$ cat config.mk
export PLATFORM = asap7
export DESIGN_NAME = fifo_drain_lfsr
export DESIGN_NICKNAME = d
export VERILOG_FILES = /design/src/rtl/fifo_pkg.sv /design/src/rtl/fifo_drain_lfsr.sv
export SDC_FILE = /design/constraint.sdc
export NUM_CORES = 1
export LEC_CHECK = 0
export ABC_CLOCK_PERIOD_IN_PS = 210
export BUFFER_PORTS_ARGS = -buffer_cell BUFx2_ASAP7_75t_R
export CELL_PAD_IN_SITES_DETAIL_PLACEMENT = 1
export CELL_PAD_IN_SITES_GLOBAL_PLACEMENT = 1
export CORE_MARGIN = 1
export CORE_UTILIZATION = 36
export CORNER = TC
export CTS_BUF_LIST = BUFx2_ASAP7_75t_R BUFx4_ASAP7_75t_R BUFx8_ASAP7_75t_R
export CTS_CLUSTER_SIZE = 40
export DETAILED_ROUTE_END_ITERATION = 12
export HOLD_SLACK_MARGIN = 6.0
export PLACE_DENSITY_LB_ADDON = 0.1
export SLEW_MARGIN = 10
export SYNTH_ARGS = -nofsm -noshare
export SYNTH_HDL_FRONTEND = slang
export SYNTH_SLANG_ARGS = --single-unit
$ cat constraint.sdc
# times in ps, capacitances in fF
create_clock -name clk -period 210 [get_ports clk]
set_input_delay 10.5 -clock clk [delete_from_list [all_inputs] [get_ports clk]]
set_output_delay 10.5 -clock clk [all_outputs]
set_load 10 [all_outputs]
$ cat src/rtl/fifo_pkg.sv
// Shared definitions for the FIFO drain checker: state encoding and stall LFSR constants.
package fifo_pkg;

  localparam logic [1:0] ST_IDLE = 2'd0;
  localparam logic [1:0] ST_RUN  = 2'd1;
  localparam logic [1:0] ST_DONE = 2'd2;

  typedef enum logic [1:0] {
    StIdle = ST_IDLE,
    StRun  = ST_RUN,
    StDone = ST_DONE
  } state_e;

  // Galois form of x^8+x^6+x^5+x^4+1, shifting right
  localparam logic [7:0] LFSR_TAPS          = 8'hB8;
  localparam logic [7:0] STALL_SEED_DEFAULT = 8'hA5;

  function automatic logic [7:0] lfsr_step(input logic [7:0] s);
    return {1'b0, s[7:1]} ^ (s[0] ? LFSR_TAPS : 8'h00);
  endfunction

endpackage

$ cat src/rtl/fifo_drain_lfsr.sv
// 8-bit Galois LFSR used to generate pseudo-random read backpressure.
module fifo_drain_lfsr
  import fifo_pkg::*;
(
  input  logic       clk,
  input  logic       rst,
  input  logic       adv,
  input  logic [7:0] seed,
  output logic [7:0] lfsr
);

  logic [7:0] r_lfsr;

  always_ff @(posedge clk) begin
    if (rst) begin
      r_lfsr <= seed;
    end else if (adv) begin
      r_lfsr <= lfsr_step(r_lfsr);
    end
  end

  assign lfsr = r_lfsr;

endmodule

# == Word-level counts from Yosys, hierarchy flattened ==
# Cells that the tools add are included.
# totals
reg_bits,8
in_bits,11
out_inout_bits,8
elab_cells,6
# classes
muxes,3
n_bitwise,1
reduce_logical,1
# ops
op,n
two-way mux 8 bit,3
bitwise XOR 7 x 8 -> 8 bit,1
nonzero test 2 bit,1

# == Depth between registers and ports, before layout ==
# Gate-level depths: netlist (run 1).
# logic_depth
word_depth,4
depth_mapped,4
mapped_depth_nobuf,3

# == Worst setup path before layout (run 1) ==
# No wires, ideal clock.
# synth_timing
path_type,register to register
startpoint,register lfsr[0] (netlist name)
endpoint,register r_lfsr[0] (netlist: lfsr[0])
setup_time_ps,17.5
t_arrival_ps,185.0
t_required_ps,192.5
slack_ps,7.4
path_stages_with_launch,4
path_buffers,0
synth_period_minus_slack_ps,202.6
path_cell_list,DFFHQNx1 > INVx1 > OA211x2 > AO21x2
# synth_rtl
element,line_no,rtl
to (signal assigned),fifo_drain_lfsr.sv:18,r_lfsr <= lfsr_step(r_lfsr);
to (decl),fifo_drain_lfsr.sv:12,logic [7:0] r_lfsr;

# == Worst setup path after layout (run 1) ==
# layout_timing
startpoint,register r_lfsr[0] (netlist: lfsr[0])
endpoint,output lfsr[0]
# layout_rtl
element,line_no,rtl
to (decl),fifo_drain_lfsr.sv:9,output logic [7:0] lfsr
# No word-level cell between the ends.

==> reports/qor.yml, run 1 <==
sta:
  timing.final.max_slew_violations: 0
  clock_skew_ps: 2.05
  fmax_mhz: 5530
  fin_setup_tns_ps: 0
  slew_headroom_pct: 82.1
  setup_violations: 0
  post-route-period-util_pct: 86.2
  hold_ws_ps: 11.4
  period_needed_ps: 181
  rsz0062_at_grt: "false"
  hold_viol: 0
  worstMarginPinSlew_ps: 57.4
cells_and_area:
  area_growth_syn_to_layout_pct: 46.5
  antenna_cells: 0
  largest_reg_flops: 8
  fillers: 126
  nets: 87
  multiInputGateArea_um2: 2.84
  drive_gt1_share_pct: 56.8
  regArea_um2: 2.33
  fin_area_um2: 8.54
clock_network:
  root_buffer: "BUFx2"
  clk_pin_slew_ps: 15
  cts_tree: "done"
  post_cts_resized: 0
  cts_buffers: 3
  cts_setup_buffers: 0
  clkSinkCount: 8
  cts_buffer_depth: 2
  ctsHtreeMaxLevel: 1
  clock_latency_ps: 37
detailed_routing:
  ant_nets: 0
  drt-pass1-iter-count: 2
  wl_m3_um: 57
  first_iter_violations: 7
  avgViaCountPerCell: 5.13
  routed_wl_um: 130
  drc: 0
  routedWlPerCell_um: 1.27
  dr_wl_m4_um: 15
  num_vias: 523
  drt-m2-wl_um: 45
synthesis:
  synthesis.nets: 58
  synthCells: 47
  syn_avg_cell_area_um2: 0.124
  netlist.area_leader.share_pct: 40.0
  synth_top_cell_by_area: "DFFHQNx1"
  synth_area_um2: 5.83
  synthTopCellsByCount: "10 x INVx1, 8 x DFFHQNx1, 8 x OA211x2, 6 x OR3x1, 5 x NAND2x1"
  synth-seq-cells: 8
  yosysSeqAreaShare_pct: 40.0
  synth_area_leaders: "DFFHQNx1 40%, OA211x2 16%, OR3x1 9.0%"
  yosys_warnings: 1
  yosysUniqueCellTypes: 10
  yosysMostFrequentCell: "INVx1"
  synthArstFlopShare_pct: 0
  ys.flop_type: "DFFHQNx1"
power:
  pwr-share-seq_pct: 40.1
  clock_power_share_pct: 20.9
  total_leakage_power_nw: 6.28
  power_frac_comb_pct: 39.0
  powerDensity_nw_per_um2: 16300
  ir_worst_vdd_mv: 2.74
  fin_total_pwr_w: 0.000139
  p_int_w: 0.0000887
  p_sw_share_pct: 36.2
  p_switching_w: 0.0000503
place:
  placed_area_um2: 7.74
  globalplace.congestion: 0.485
  numPortBuffers: 18
  hpwl_um: 90
floorplanning:
  fp.dieW_um: 6.02
  rows: 14
  dieArea_um2: 36.3
  core_region_area_um2: 15.1
  floorplan.initialDensity_pct: 38.6
  pin_count: 19
  die_h_um: 6.02
critical_path:
  critical_path_class: "reg -> out"
  critPathCaptureType: "primary output"
  crit_required_ps: 200
  critPathBufInv: 2
  timing.rr.start: "lfsr[0]"
  ff2ff_setup_slack_ps: 38
  crit_family: "flip-flops"
  reg2reg_depth: 3
  worst-path-stages: 2
  worstPathArrival_ps: 170
  r2r-end: "lfsr[4]"
  start_kind: "flip-flop"
  cp_max_fo: 5
  crit_slowest_cell: "DFFHQNx1"
  crit_path_cell_trace: "INVx1 > BUFx2"
  critical_path.max_stage_delay_ps: 70
global_routing:
  grt_pass1_wl_um: 206
  gr-total-overflow: 0
  grt_max_degree: 15
  grt_pass1_vias: 555
  grt_use_total_pct: 4.79
hold_path:
  hp-start: "seed[7]"
  holdPathEnd: "lfsr[7]"
  worstHoldPathCells: 3
  hp-class: "in -> reg"
run_status:
  status: "complete, no violations"
run:
  cap_violations: 0
==> tightest hold or removal path: stages <==
cell and delay, ps:
BUFx2 15, BUFx2 17, AO21x1 19
==> per-stage QoR <==
step / std cells / setup WS, ps / utilization [%]
after floorplan: 47 / 7.44 / -
after global placement: 91 / 40.8 / 51.3
after detailed placement: 91 / 39.9 / 51.3
after CTS: 102 / 27.6 / 56.6
after global routing: 102 / 24.0 / 56.6
final: 102 / 29.1 / 56.6
==> power by group through the flow <==
stage	sequential, W	combinational (W)	clock, W
2_1_floorplan	0.0000565	0.0000417	0
3_3_place_gp	0.0000569	0.0000517	0
3_5_place_dp	0.0000570	0.0000517	0
4_1_cts	0.0000558	0.0000544	0.0000300
5_1_grt	0.0000560	0.0000560	0.0000312
6_report	0.0000557	0.0000543	0.0000290
==> cell usage in the layout, fill, tap and decap left out <==
| cell | count |
|---|---|
| NAND2x1 | 5 |
| OA211x2 | 8 |
| OR3x1 | 6 |
| INVx1 | 10 |
| BUFx2 | 29 |
| AO21x1 | 3 |
| AO21x2 | 2 |
| XOR2x2 | 3 |
| DFFHQNx1 | 8 |
==> worst max-delay path by stage <==
stage | from | slack (ps) | endpoint
2_1_floorplan | lfsr[0] | 7 | lfsr[0]
3_3_place_gp | lfsr[0] | 41 | lfsr[5]
3_5_place_dp | lfsr[0] | 40 | lfsr[3]
4_1_cts | lfsr[0] | 28 | lfsr[0]
5_1_grt | lfsr[0] | 24 | lfsr[0]
6_report | lfsr[0] | 29 | lfsr[0]
==> cell type report <==
type | count | share of cell area [%]
clock buffers | 3 | 2.56
inverters | 10 | 5.12
multi-input cells | 27 | 33.3
flip-flops and latches | 8 | 27.3
well taps | 28 | 9.56
repair buffers | 26 | 22.2
==> cells by family (layout without fill, tap and decap cells) <==
logic type | after synthesis | after routing | share of synthesized area [%]
xor+xnor | 3 | 3 | 8.25
flops | 8 | 8 | 40.0
buf+inv | 12 | 39 | 11.3
simple gates | 11 | 11 | 16.5
compound gates | 13 | 13 | 24.0
==> metal layers <==
layer  GRT usage, %  share of wire [%]  vias up
M1                -                  -      210
M2             8.61                 35      258
M3             8.78                 44       39
M4             2.86                 12       16
M5             3.56                8.5        0
M6                0                  0        0
M7                0                  0        -
==> timing repair <==
item | in CTS | in global routing
hold buffers | 8 | 0
hold endpoints to repair | 8 | 0
setup endpoints to repair | 0 | 0
Power figures use the tool's default switching activity.
==> run 2, diff against run 1 <==
- ABC_AREA: unset -> 1
- CORE_UTILIZATION: 36 -> 39
==> run 2 against run 1 <==
First-iteration DRC count decreased by 71%. Maximum frequency is 0.10% lower. Worst hold slack got worse by 3.7 ps. Critical path depth is the same. Total power is 6.6% higher. Global-route usage shrank 0.13 points. Critical path type unchanged. Largest cell class unchanged. Largest power group is now combinational logic.
==> reports/qor.yml, run 2 <==
cells_and_area:
  drive_gt1_share_pct: 56.3
  fin_area_um2: 9.72
  most-common-layout-cells: "25 x BUFx2, 8 x AOI21x1, 8 x NAND2x1, 8 x DFFHQNx1, 7 x INVx1"
  nets: 93
  area_growth_syn_to_layout_pct: 33.4
  fillers: 146
  layout_commonest_cell: "BUFx2"
  largest_reg_flops: 8
  finalNonFillerCells: 110
  antenna_cells: 0
run:
  cap_violations: 0
synthesis:
  synth_area_um2: 7.29
  yosysSeqAreaShare_pct: 32.0
  synthArstFlopShare_pct: 0
  synthesis.nets: 67
  synth-seq-cells: 8
  yosys_warnings: 1
  synth_area_leaders: "DFFHQNx1 32%, AOI21x1 13%, NAND2x2 12%"
  synth_top_cell_by_area: "DFFHQNx1"
  synthTopCellsByCount: "8 x AOI21x1, 8 x DFFHQNx1, 8 x NAND2x1, 7 x INVx1"
  syn_avg_cell_area_um2: 0.130
  ys.flop_type: "DFFHQNx1"
  netlist.area_leader.share_pct: 32.0
  synthCells: 56
  yosysUniqueCellTypes: 12
sta:
  slew_headroom_pct: 82.5
  timing.final.max_slew_violations: 0
  hold_ws_ps: 7.73
  fin_setup_tns_ps: 0
  post-route-period-util_pct: 86.2
  worstMarginPinSlew_ps: 56.0
  clock_skew_ps: 1.95
  period_needed_ps: 181
  hold_viol: 0
  rsz0062_at_grt: "false"
  setup_violations: 0
  fmax_mhz: 5520
global_routing:
  grt_use_total_pct: 4.67
  grt_pass1_vias: 564
  grt_max_degree: 12
  gr-total-overflow: 0
  grt_pass1_wl_um: 226
run_status:
  status: "complete, no violations"
detailed_routing:
  wl_m3_um: 52
  drt-m2-wl_um: 44
  num_vias: 520
  dr_wl_m4_um: 10
  routedWlPerCell_um: 1.10
  drt-pass1-iter-count: 2
  ant_nets: 0
  drc: 0
  routed_wl_um: 121
  avgViaCountPerCell: 4.73
  first_iter_violations: 2
clock_network:
  clk_pin_slew_ps: 17
  root_buffer: "BUFx2"
  ctsHtreeMaxLevel: 1
  cts_buffers: 3
  post_cts_resized: 0
  clkSinkCount: 8
  clock_latency_ps: 38
  cts_tree: "done"
  cts_buffer_depth: 2
place:
  numPortBuffers: 18
  dp.cells: 103
  globalplace.congestion: 0.465
  hpwl_um: 98.1
  placed_area_um2: 9.21
critical_path:
  critPathBufInv: 2
  critical_path_class: "reg -> out"
  reg2reg_depth: 3
  crit_slowest_cell: "DFFHQNx1"
  cp-endpoint: "lfsr[0]"
  crit_path_start: "lfsr[0]"
  worstPathArrival_ps: 171
  start_kind: "flip-flop"
  crit_path_cell_trace: "INVx2 > BUFx2"
  timing.rr.start: "lfsr[0]"
  worst-path-stages: 2
  ff2ff_setup_slack_ps: 61
  critical_path.max_stage_delay_ps: 69
  critPathCaptureType: "primary output"
  crit_required_ps: 200
  crit_family: "flip-flops"
  r2r-end: "lfsr[5]"
  cp_max_fo: 4
floorplanning:
  dieArea_um2: 40.0
  floorplan.initialDensity_pct: 42.2
  fp.dieW_um: 6.32
  core_region_area_um2: 17.3
  die_h_um: 6.32
  rows: 15
  pin_count: 19
hold_path:
  worstHoldPathCells: 4
  hp-class: "in -> reg"
power:
  powerDensity_nw_per_um2: 15200
  ir_worst_vdd_mv: 3.22
  fin_total_pwr_w: 0.000148
  total_leakage_power_nw: 7.02
==> run 2: changes by cell type after synthesis, sizes merged <==
cell,delta
AND2,+6
AO21,-5
AOI21,+8
BUF,-1
NAND2,+9
NOR2,+4
OA211,-8
OAI21,+2
OR3,-6
==> run 2: stage by stage <==
stage	setup slack (ps)	util (%)
floorplan	37.3	-
global placement	58.4	53.3
detailed placement	57.1	53.3
CTS	27.9	56.3
global route	22.2	56.3
finish	28.9	56.3
==> run 2: timing repair <==
item                                    CTS  global route
hold buffers                              4             0
endpoints found under the setup margin    0             0
hold endpoints to repair                  2             0
setup buffers                             0             0
==> run 2: worst min path at each step <==
stage / from / end
floorplan: seed[0] / lfsr[0]
detailed placement: seed[0] / lfsr[0]
CTS: seed[2] / lfsr[2]
finish: seed[2] / lfsr[2]
global route: seed[2] / lfsr[2]
global placement: seed[0] / lfsr[0]
==> run 2: where the power goes <==
group / internal (W) / switching [W] / total (W)
Clock: 0.0000146 / 0.0000159 / 0.0000305
Combinational: 0.0000215 / 0.0000409 / 0.0000624
Sequential: 0.0000517 / 0.00000352 / 0.0000552
==> run 2: kinds of logic (layout without fill, tap and decap cells) <==
| logic type | Yosys count | in the layout | synth area share [%] |
|---|---|---|---|
| simple gates | 24 | 24 | 35.2 |
| buf+inv | 11 | 35 | 10.2 |
| compound gates | 10 | 10 | 16.0 |
| flops | 8 | 8 | 32.0 |
| xor+xnor | 3 | 3 | 6.60 |
==> run 2: tightest hold or removal path: stages <==
cell	delay, ps
BUFx2	15
AND2x2	18
AOI21x1	9
NAND2x2	7
==> run 2: area by class of cell <==
| class | instances | area (um^2) | share of cell area, % |
|---|---|---|---|
| timing repair buffer | 22 | 1.60 | 16.5 |
| multi-input combinational | 37 | 4.21 | 43.3 |
| sequential | 8 | 2.33 | 24.0 |
| tap | 30 | 0.875 | 9.00 |
| clock buffer | 3 | 0.219 | 2.25 |
| inverter | 10 | 0.481 | 4.95 |
==> run 2: layer usage <==
metal / vias to the layer above / share of wire [%] / global-route usage (%)
M4: 16 / 8.3 / 2.27
M3: 28 / 43 / 7.74
M1: 215 / - / -
M2: 261 / 36 / 8.80
M5: 0 / 12 / 4.64
M7: - / 0 / 0
M6: 0 / 0 / 0
==> run 3, diff against run 2 <==
==> constraint.sdc (replaced) <==
# times in ps, capacitances in fF
create_clock -name clk -period 210 [get_ports clk]
set_input_delay 21 -clock clk [delete_from_list [all_inputs] [get_ports clk]]
set_output_delay 21 -clock clk [all_outputs]
set_load 10 [all_outputs]
==> run 3 against run 2 <==
Critical endpoint unchanged. Core utilization shrank 0.84 points. Worst hold slack gained 6.4 ps. Wire length shrank 0.83%. Sequential cell count is the same. Maximum frequency shrank 5.1%. Die area is the same. Sequential power is essentially flat. Combinational power shrank 2%.
==> reports/qor.yml, run 3 (synthesis gave the netlist of run 2 again) <==
critical_path:
  critical_path.max_stage_delay_ps: 68
  cp_max_fo: 4
  critPathCaptureType: "primary output"
  worstPathArrival_ps: 170
  start_kind: "flip-flop"
  crit_required_ps: 189
  critical_path_class: "reg -> out"
  crit_path_cell_trace: "INVx2 > BUFx2"
  crit_slowest_cell: "DFFHQNx1"
clock_network:
  root_buffer: "BUFx2"
  cts_tree: "done"
  cts_hold_buf: 2
  clkSinkCount: 8
  cts_buffers: 3
  cts_buffer_depth: 2
  clock_latency_ps: 37
  cts_setup_buffers: 0
  post_cts_resized: 0
  ctsHtreeMaxLevel: 1
  clk_pin_slew_ps: 16
detailed_routing:
  ant_nets: 0
  avgViaCountPerCell: 4.71
  routed_wl_um: 120
  dr_wl_m4_um: 11
  wl_m3_um: 51
  routedWlPerCell_um: 1.11
  drt-pass1-iter-count: 2
  drc: 0
  drt-m2-wl_um: 43
  first_iter_violations: 2
  num_vias: 509
global_routing:
  grt_max_degree: 12
  grt_pass1_vias: 559
  grt_pass1_wl_um: 221
  grt_use_total_pct: 4.60
  gr-total-overflow: 0
sta:
  period_needed_ps: 191
  worst_slack_ps: 19.2
  slew_headroom_pct: 82.7
  post-route-period-util_pct: 90.9
  hold_viol: 0
  fin_setup_tns_ps: 0
  rsz0062_at_grt: "false"
  worstMarginPinSlew_ps: 55.3
  clock_skew_ps: 1.66
  fmax_mhz: 5240
  hold_ws_ps: 14.1
  setup_violations: 0
  timing.final.max_slew_violations: 0
power:
  power_frac_comb_pct: 41.7
  ir_worst_vdd_mv: 3.08
  powerDensity_nw_per_um2: 15300
  pwr-share-seq_pct: 37.7
  p_switching_w: 0.0000597
  p_sw_share_pct: 40.7
  p_int_w: 0.0000869
  clock_power_share_pct: 20.6
  total_leakage_power_nw: 6.89
cells_and_area:
  nets: 91
  drive_gt1_share_pct: 55.1
  fin_area_um2: 9.58
  fin_util_pct: 55.4
  most-common-layout-cells: "23 x BUFx2, 8 x AOI21x1, 8 x NAND2x1, 8 x DFFHQNx1, 7 x INVx1"
  fillers: 139
  area_growth_syn_to_layout_pct: 31.4
  layout_commonest_cell: "BUFx2"
  antenna_cells: 0
  largest_reg_flops: 8
floorplanning:
  pin_count: 19
  rows: 15
  core_region_area_um2: 17.3
  dieArea_um2: 40.0
  fp.dieW_um: 6.32
  floorplan.initialDensity_pct: 42.2
  die_h_um: 6.32
run_status:
  status: "complete, no violations"
place:
  hpwl_um: 98.1
  globalplace.congestion: 0.465
  numPortBuffers: 18
  post-place-ws_ps: 57.1
  placed_area_um2: 9.21
hold_path:
  hp-class: "in -> reg"
run:
  cap_violations: 0
==> run 3: changes by cell type in the layout (fill, tap and decap cells not counted) <==
cell / previous run / this run
BUFx2: 25 / 23
==> run 3: area by class of cell <==
class / instances / area, um^2 / share of cell area [%]
multi-input cells: 37 / 4.21 / 44.0
repair buffers: 20 / 1.46 / 15.2
inverters: 10 / 0.481 / 5.02
clock buffers: 3 / 0.219 / 2.28
flip-flops and latches: 8 / 2.33 / 24.4
well taps: 30 / 0.875 / 9.13
==> run 3: power groups by stage <==
stage	sequential [W]	clock (W)	combinational [W]
3_5_place_dp	0.0000567	0	0.0000610
6_report	0.0000552	0.0000302	0.0000611
3_3_place_gp	0.0000565	0	0.0000607
2_1_floorplan	0.0000562	0	0.0000506
5_1_grt	0.0000555	0.0000331	0.0000635
4_1_cts	0.0000554	0.0000309	0.0000617
==> run 3: through the flow <==
| step | cells | total power, W |
|---|---|---|
| 2_1_floorplan | 56 | 0.000107 |
| 3_3_place_gp | 103 | 0.000117 |
| 3_5_place_dp | 103 | 0.000118 |
| 4_1_cts | 108 | 0.000148 |
| 5_1_grt | 108 | 0.000152 |
| 6_report | 108 | 0.000147 |
==> run 3: final timing paths <==
| kind | from | endpoint | slack, ps | cells after the start |
|---|---|---|---|---|
| max reg2reg | lfsr[0] | lfsr[5] | 61 | 3 |
| min reg2reg | lfsr[7] | lfsr[6] | 70 | 3 |
| max | lfsr[0] | lfsr[0] | 19 | 2 |
| min | adv | lfsr[0] | 14 | 3 |
==> run 3: layer usage <==
layer / GRT usage [%] / share of wire (%)
M2: 8.33 / 36
M3: 7.74 / 43
M4: 2.37 / 9.2
M5: 4.64 / 12
M6: 0 / 0
M7: 0 / 0
==> run 3: worst max-delay path: cells and delay by family (launching register included) <==
family	cells	cell delay [ps]
buffers and inverters	2	63
flip-flops	1	68
